==> config.mk <==
export PLATFORM = asap7
export DESIGN_NAME = regfile_wb_queue
export DESIGN_NICKNAME = d
export VERILOG_FILES = /design/src/rtl/regfile_wb_queue.sv
export SDC_FILE = /design/constraint.sdc
export NUM_CORES = 1
export LEC_CHECK = 0
export BUFFER_PORTS_ARGS = -buffer_cell BUFx2_ASAP7_75t_R
export CORE_ASPECT_RATIO = 0.9
export CORE_MARGIN = 0.75
export CORE_UTILIZATION = 53
export CORNER = BC
export CTS_CLUSTER_SIZE = 25
export DETAILED_ROUTE_END_ITERATION = 16
export PLACE_DENSITY = 0.82
export SYNTH_ARGS = -nofsm -noshare
export SYNTH_HDL_FRONTEND = slang
export SYNTH_SLANG_ARGS = --single-unit
export TNS_END_PERCENT = 20
==> constraint.sdc <==
# times in ps, capacitances in fF
create_clock -name clock -period 180 [get_ports clock]
set_input_delay 9 -clock clock [delete_from_list [all_inputs] [get_ports clock]]
set_output_delay 9 -clock clock [all_outputs]
set_load 1 [all_outputs]
==> src/rtl/regfile_wb_queue.sv <==
// Writeback buffer in front of the register-file write port: DEPTH-entry FIFO, one registered write per cycle.
// Optional forwarding lookup ports are enabled by defining REGFILE_WB_FWD_EN.
module regfile_wb_queue #(
    parameter int DEPTH = 4,
    parameter int AW    = 2,
    parameter int DW    = 32,
    parameter int RW    = 5
) (
    input  logic          clock,
    input  logic          ctrl_reset,
    input  logic          wb_valid,
    output logic          wb_ready,
    input  logic [RW-1:0] wb_reg,
    input  logic [DW-1:0] wb_data,
    input  logic          drain_hold,
`ifdef REGFILE_WB_FWD_EN
    input  logic [RW-1:0] fwd_regA,
    input  logic [RW-1:0] fwd_regB,
    output logic          fwd_hitA,
    output logic          fwd_hitB,
    output logic [DW-1:0] fwd_dataA,
    output logic [DW-1:0] fwd_dataB,
`endif
    output logic          rf_writeEnable,
    output logic [RW-1:0] rf_writeReg,
    output logic [DW-1:0] rf_writeData,
    output logic [AW:0]   count
);

    logic [DW-1:0] mem_data_q [DEPTH];
    logic [DW-1:0] mem_data_d [DEPTH];
    logic [RW-1:0] mem_reg_q  [DEPTH];
    logic [RW-1:0] mem_reg_d  [DEPTH];

    logic [AW-1:0] wr_ptr_q, wr_ptr_d;
    logic [AW-1:0] rd_ptr_q, rd_ptr_d;
    logic [AW:0]   count_q, count_d;
    logic          we_q, we_d;
    logic [RW-1:0] wreg_q, wreg_d;
    logic [DW-1:0] wdata_q, wdata_d;

    logic push;
    logic pop;

    assign wb_ready       = (count_q != (AW+1)'(DEPTH));
    assign count          = count_q;
    assign rf_writeEnable = we_q;
    assign rf_writeReg    = wreg_q;
    assign rf_writeData   = wdata_q;

    // Writes to r0 complete the handshake but are discarded.
    assign push = wb_valid && wb_ready && (wb_reg != '0);
    assign pop  = (count_q != '0) && !drain_hold;

    always_comb begin
        mem_data_d = mem_data_q;
        mem_reg_d  = mem_reg_q;
        wr_ptr_d   = wr_ptr_q;
        rd_ptr_d   = rd_ptr_q;
        count_d    = count_q;
        we_d       = 1'b0;
        wreg_d     = wreg_q;
        wdata_d    = wdata_q;

        if (push) begin
            mem_data_d[wr_ptr_q] = wb_data;
            mem_reg_d[wr_ptr_q]  = wb_reg;
            wr_ptr_d             = wr_ptr_q + AW'(1);
        end

        if (pop) begin
            we_d     = 1'b1;
            wreg_d   = mem_reg_q[rd_ptr_q];
            wdata_d  = mem_data_q[rd_ptr_q];
            rd_ptr_d = rd_ptr_q + AW'(1);
        end

        case ({push, pop})
            2'b10:   count_d = count_q + (AW+1)'(1);
            2'b01:   count_d = count_q - (AW+1)'(1);
            default: count_d = count_q;
        endcase
    end

    always_ff @(posedge clock or negedge ctrl_reset) begin
        if (!ctrl_reset) begin
            wr_ptr_q <= '0;
            rd_ptr_q <= '0;
            count_q  <= '0;
            we_q     <= 1'b0;
            wreg_q   <= '0;
            wdata_q  <= '0;
        end else begin
            wr_ptr_q <= wr_ptr_d;
            rd_ptr_q <= rd_ptr_d;
            count_q  <= count_d;
            we_q     <= we_d;
            wreg_q   <= wreg_d;
            wdata_q  <= wdata_d;
        end
    end

    // Storage needs no reset: only entries inside the valid window are ever read.
    always_ff @(posedge clock) begin
        mem_data_q <= mem_data_d;
        mem_reg_q  <= mem_reg_d;
    end

`ifdef REGFILE_WB_FWD_EN
    // Scan output stage first, then FIFO oldest to newest, so the youngest match wins.
    function automatic logic [DW:0] fwd_lookup(input logic [RW-1:0] r);
        logic [DW:0] res;
        res = '0;
        if (we_q && (wreg_q == r)) res = {1'b1, wdata_q};
        for (int unsigned i = 0; i < DEPTH; i++) begin
            if (((AW+1)'(i) < count_q) && (mem_reg_q[rd_ptr_q + AW'(i)] == r))
                res = {1'b1, mem_data_q[rd_ptr_q + AW'(i)]};
        end
        if (r == '0) res = '0;
        return res;
    endfunction

    logic [DW:0] fwd_a, fwd_b;

    always_comb begin
        fwd_a = fwd_lookup(fwd_regA);
        fwd_b = fwd_lookup(fwd_regB);
    end

    assign fwd_hitA  = fwd_a[DW];
    assign fwd_dataA = fwd_a[DW-1:0];
    assign fwd_hitB  = fwd_b[DW];
    assign fwd_dataB = fwd_b[DW-1:0];
`endif

endmodule

==> results of run 1 <==
[Yosys cell counts, drive strengths merged]
library cell  number
INV              193
AND4             149
DFFHQN           148
AO21             146
BUF               97
NAND2             75
OA211             75
DFFASRHQN         45
OA21              38
OR3               37
XNOR2              6
NAND3              5
AOI21              4
NOR2               2
OR2                2
AND2               1
AO31               1
AOI22              1
OAI22              1
OR5                1
TIEHI              1
[area by class of cell]
cell class	instances	area (µm²)
fillers	1155	88.15
tie cells	45	1.968
repair buffers	268	23.50
well taps	110	3.208
multi-input cells	544	55.48
clock buffers	25	5.088
inverters	193	8.486
flip-flops and latches	193	60.22
clock inverters	7	0.8894
[flip-flops by register name, indices dropped and copies added, names as in the netlist]
register        flops
rf_writeEnable      1
rf_writeReg         5
mem_reg_q          20
rf_writeData       32
count               3
wr_ptr_q            2
rd_ptr_q            2
mem_data_q        128
[stage by stage]
| stage | instances | utilization (%) | area, µm² |
|---|---|---|---|
| floorplan | 1072 | - | 134.4 |
| global placement | 1228 | 57.80 | 142.8 |
| detailed placement | 1228 | 57.80 | 142.8 |
| CTS | 1378 | 63.80 | 157.6 |
| global route | 1385 | 64.31 | 158.8 |
| finish | 1385 | 64.31 | 158.8 |
[worst min path at each step]
| stage | from | endpoint | depth (start not counted) |
|---|---|---|---|
| 6_report | wb_data[2] | mem_data_q[66]$_DFFE_PP_ | 6 |
| 5_1_grt | wb_valid | count[1]$_DFFE_PN0P_ | 6 |
| 4_1_cts | wb_valid | count[1]$_DFFE_PN0P_ | 6 |
| 3_5_place_dp | ctrl_reset | rf_writeData[26]$_DFFE_PN0P_ | 1 |
| 3_3_place_gp | ctrl_reset | rf_writeData[26]$_DFFE_PN0P_ | 1 |
| 2_1_floorplan | ctrl_reset | count[0]$_DFFE_PN0P_ | 0 |
[kinds of logic (layout without fill, tap and decap cells)]
family	after synthesis	in the layout	synth area share (%)
buf+inv	290	493	12.65
simple gates	272	272	20.21
compound gates	266	266	20.89
flops	193	193	45.49
xor+xnor	6	6	0.7270
other cells	1	45	0.03305
[worst max-delay path: cells and delay by family (launching register included)]
kind	cells	cell delay [ps]
buffers and inverters	3	50
AOI/OAI and AO/OA	2	37
and+or+nand+nor	2	29
DFF	1	43
[power breakdown]
part	total, mW	switching, mW	internal, mW
clock network	1.45	0.634	0.817
registers	3.41	0.369	3.05
logic	4.58	2.22	2.36
[layer usage]
metal / routed length (µm) / vias up / part of all wire, % / global-route usage (%)
M1: - / 3911 / - / -
M2: 1021 / 5449 / 36 / 27.42
M3: 1409 / 764 / 50 / 23.75
M4: 353 / 67 / 12 / 2.602
M5: 49 / 0 / 1.7 / 2.008
M6: 0 / 0 / 0 / 0
M7: 0 / - / 0 / 0
[what timing repair did]
item | in CTS | in global routing
gates cloned | 0 | 2
hold buffers | 118 | 0
resized for setup | 4 | 10
setup endpoints to repair | 47 | 157
setup buffers | 0 | 5
endpoints found under the hold margin | 197 | 0
pin swaps | 0 | 48
==> metrics.md, run 1 <==
| Metric | Value |
|---|---|
| Status | finished with violations |
| Failing checks | setup timing |
| Root Buffer | BUFx4 |
| Post-synthesis cell area | 132.4 µm² |
| Vias per std cell | 7.358 |
| # diodes | 0 |
| Clock skew | 8.820 ps |
| Worst setup margin | -8.700 ps |
| CTS tree | done |
| Synth area leaders | DFFHQNx1 (33%), DFFASRHQNx1 (13%), AND4x1 (11%), AO21x2 (6.6%), OA211x2 (6.6%) |
| CP Launch Point | rd_ptr_q[0]$_DFFE_PN0P_ |
| Fin crit share | 104.8% |
| DP HPWL | 1.744 mm |
| RR Startpoint | rd_ptr_q[0]$_DFFE_PN0P_ |
| I/O Pins | 83 |
| Most frequent cells in the layout | BUFx2 (202), INVx1 (190), AND4x1 (149) |
| DR iter-0 viols | ~220 |
| Total GRT Usage | 11.45% |
| Final Hold Fails | 0 |
| Pre-CTS setup slack | -8.879 ps |
| Crit path required time | 232 ps |
| Cts bufs inserted | 17 |
| Post-synthesis register bit count | 193 |
| Synth top area share | 32.61% |
| Vias in the first global route | 9066 |
| Post-Syn Instances | 1028 |
| Yosys top cell by area | DFFHQNx1 |
| # nets final | 1303 |
| Post-route setup TNS | -454.6 ps |
| Largest net degree at the start of global routing | 72 |
| Fraction of layout cells with a size suffix above 1 | 40.55% |
| Worst-Margin Slew | 59.64 ps |
| YS warnings | 1 |
| Reg-to-reg slack, setup | -9 ps |
| Port buffer count | 82 |
| Fin Hold WS | about 3.3 ps |
| Post-Route WL | 2.833 mm |
| Fmax achieved | about 5.3 GHz |
| Largest stage delay on the critical path | between 40 and 50 ps |
| Via Count | 10190 |
| CTS sink cnt | just under 200 |
| Die X | 18.16 µm |
| # setup viols final | 129 |
| Seq/Total Area, Yosys | 45.49% |
| Worst EP arrival | 241 ps |
| Clk buf depth | 2 |
| Area grow syn2layout | 20.00% |
| Commonest non-fill, non-tap cell in the layout | BUFx2 |
| Gp weighted congestion | 0.5591 |
| Clock Latency Late Sink | between 60 and 70 ps |
| Crit path time final | 188.7 ps |
| Die H | ~16 µm |
| Core area | 247.0 µm² |
| Netlist cell types | 26 |
| Crit path kind | register to register |
| Max-cap viol count | 0 |
| Reg2Reg Depth | 7 |
| Critical path capture point type | register |
| Routed Antenna Nets | 0 |
| Nature of the critical path startpoint | register |
| DRC | 0 |
| RR Endpoint | rf_writeData[9]$_DFFE_PN0P_ |
| Reg clk slew, reported paths | 15 ps |
| Slew margin rel. | around 80% |
| Global-route wire length before repair | 4.400 mm |
| Ordered list of cells on the worst path | BUFx6f -> BUFx3 -> BUFx16f -> NAND2x1 -> OA211x2 -> OR3x1 -> OA21x2 |
| Die area | 299.4 µm² |
| VDD IR max | about 24 mV |
| Worst Setup EP | rf_writeData[9]$_DFFE_PN0P_ |
| Synthesized area per cell | roughly 0.13 µm² |
| Leak pwr | 93.00 nW |
| RSZ-0062 raised after global routing | yes |
| Pins over their slew limit | 0 |
| Crit-path slowest cell | DFFASRHQNx1 |
| Power Total | 9.440 mW |
| PwrDens | 59430 mW/mm² |
| Row Count | 55 |
| Worst hold path type | primary input to register |
| Grt ovf | 0 |
| H-tree Lvls | 4 |
| First drt pass iteration count | 4 |
| CP max FO | 35 |
| Wirelength per Cell | 2.045 µm |
| Initial Util | 53.59% |
No activity file was read; power rests on OpenSTA's default activity.
==> run 2: changes to the inputs <==
--- a/config.mk
+++ b/config.mk
@@ -13,6 +13,7 @@
 export CTS_CLUSTER_SIZE = 25
 export DETAILED_ROUTE_END_ITERATION = 16
 export PLACE_DENSITY = 0.82
+export RECOVER_POWER = 25
 export SYNTH_ARGS = -nofsm -noshare
 export SYNTH_HDL_FRONTEND = slang
 export SYNTH_SLANG_ARGS = --single-unit
==> metrics.md, run 2 (synthesis gave the netlist of run 1 again) <==
| Metric | Value |
|---|---|
| Status | finished with violations |
| Failing checks | setup timing |
| Leak pwr | 92.95 nW |
| Fin util | 64.30% |
| Vias per std cell | between 7 and 8 |
| Final Hold Fails | 0 |
| Ordered list of cells on the worst path | BUFx6f -> BUFx3 -> BUFx16f -> NAND2x1 -> OA211x2 -> OR3x1 -> OA21x2 |
| Worst setup margin | -8.701 ps |
| RSZ-0062 raised after global routing | yes |
| Slew margin rel. | 75.60% |
| Reg2Reg Depth | 7 |
| Grt ovf | 0 |
| Pins over their slew limit | 0 |
| Max-cap viol count | 0 |
| CP Launch Point | rd_ptr_q[0]$_DFFE_PN0P_ |
| Area grow syn2layout | 19.98% |
| Largest stage delay on the critical path | roughly 43 ps |
| H-tree Lvls | 4 |
| Nature of the critical path startpoint | register |
| Port buffer count | 82 |
| Fillcell total | roughly 1200 |
| Fraction of layout cells with a size suffix above 1 | between 40 and 50% |
| # setup viols final | 129 |
| DR iter-0 viols | 221 |
| Cts bufs inserted | 17 |
| Routed Antenna Nets | 0 |
| Clock Latency Late Sink | just under 70 ps |
| Crit path required time | 232 ps |
| Fmax achieved | 5.299 GHz |
| Fin crit share | 104.8% |
| Pre-CTS setup slack | -8.879 ps |
| Gp weighted congestion | 0.5591 |
| Crit-path slowest cell | DFFASRHQNx1 |
| RR Startpoint | rd_ptr_q[0]$_DFFE_PN0P_ |
| CP max FO | 35 |
| Worst-Margin Slew | between 70 and 80 ps |
| Die X | 18.16 µm |
| Global-route wire length before repair | ~4.4 mm |
| Root Buffer | BUFx4 |
| Commonest non-fill, non-tap cell in the layout | BUFx2 |
| Fin Hold WS | between 3 and 4 ps |
| RR Endpoint | rf_writeData[9]$_DFFE_PN0P_ |
| CTS tree | done |
| First drt pass iteration count | 4 |
| Vias in the first global route | 9066 |
| Die H | between 15 and 20 µm |
| Crit. path cell count | 7 |
| I/O Pins | 83 |
| Row Count | 55 |
| Core area | 247.0 µm² |
| Clk buf depth | 2 |
| Wirelength per Cell | between 2 and 2.5 µm |
| PwrDens | between 50000 and 60000 mW/mm² |
| # nets final | 1303 |
| Reg clk slew, reported paths | 17 ps |
| Biggest register | mem_data_q |
| DP HPWL | roughly 1.7 mm |
| Critical path capture point type | register |
| Worst Setup EP | rf_writeData[9]$_DFFE_PN0P_ |
| Non-filler cells in the finished layout | 1385 |
| Largest register FFs | 128 |
| VDD IR max | between 20 and 25 mV |
| Worst hold path type | primary input to async pin |
| Crit path kind | register to register |
| CP bufs+invs | 3 |
| Placed cells | 1228 |
| Initial Util | 53.59% |
| CTS sink cnt | 193 |
| DRC | 0 |
| Via Count | approximately 10000 |
| Largest net degree at the start of global routing | 72 |
| Total GRT Usage | 11.45% |
| Crit-path leading delay family | buffers and inverters |
| Most frequent cells in the layout | BUFx2 (204), INVx1 (190), AND4x1 (149) |
| Die area | 299.4 µm² |
| # diodes | 0 |
| Clock skew | around 8.8 ps |
| Worst EP arrival | about 240 ps |
| Crit path time final | 188.7 ps |
| Reg-to-reg slack, setup | -9 ps |
| Post-Route WL | 2.833 mm |
-- run 2: worst min-delay path by stage --
| stage | endpoint | slack (ps) | start |
|---|---|---|---|
| 3_3_place_gp | rf_writeData[26]$_DFFE_PN0P_ | 13 | ctrl_reset |
| 4_1_cts | count[1]$_DFFE_PN0P_ | 1 | wb_valid |
| 3_5_place_dp | rf_writeData[26]$_DFFE_PN0P_ | 13 | ctrl_reset |
| 6_report | rf_writeData[26]$_DFFE_PN0P_ | 3 | ctrl_reset |
| 5_1_grt | count[1]$_DFFE_PN0P_ | 1 | wb_valid |
| 2_1_floorplan | count[0]$_DFFE_PN0P_ | -8 | ctrl_reset |
-- run 2: report_power, final --
group / switching (mW) / internal, mW / leakage, nW
clock: 0.634 / 0.817 / 5.37
sequential: 0.369 / 3.05 / 28.6
combinational: 2.22 / 2.36 / 59.0
-- run 2: what timing repair did --
| action | in CTS | in global routing |
|---|---|---|
| endpoints found under the hold margin | 197 | 0 |
| hold buffers | 118 | 0 |
| setup endpoints to repair | 47 | 157 |
| pin swaps | 0 | 48 |
| resized for setup | 4 | 10 |
| gates cloned | 0 | 2 |
| setup buffers | 0 | 5 |
-- run 2: area by class of cell --
cell class	instances	area (µm²)	area share (%)
sequential	193	60.22	37.92
multi-input combinational	544	55.48	34.93
timing repair buffer	268	23.47	14.78
tap	110	3.208	2.020
clock inverter	7	0.8894	0.5600
inverter	193	8.486	5.343
tie	45	1.968	1.239
clock buffer	25	5.088	3.204
-- run 2: per-stage QoR --
step	setup TNS, ps	total power, mW	instance area [µm²]
global placement	-504.2	7.778	142.8
floorplan	-661.3	7.130	134.4
global route	-858.2	9.700	158.8
detailed placement	-783.5	7.835	142.8
CTS	-28.67	9.317	157.6
finish	-456.9	9.440	158.8
-- run 2: worst reg2reg max path: stages (launching register included) --
cell and delay (ps):
DFFASRHQNx1 43, BUFx6f 18, BUFx3 16, BUFx16f 17
NAND2x1 31, OA211x2 21, OR3x1 12, OA21x2 16
-- run 2: routing by layer --
metal	global-route usage, %	routed length [µm]	up-vias
M3	23.75	1409	764
M1	-	-	3911
M7	0	0	-
M6	0	0	0
M2	27.42	1022	5445
M4	2.602	352	65
M5	2.008	48	0
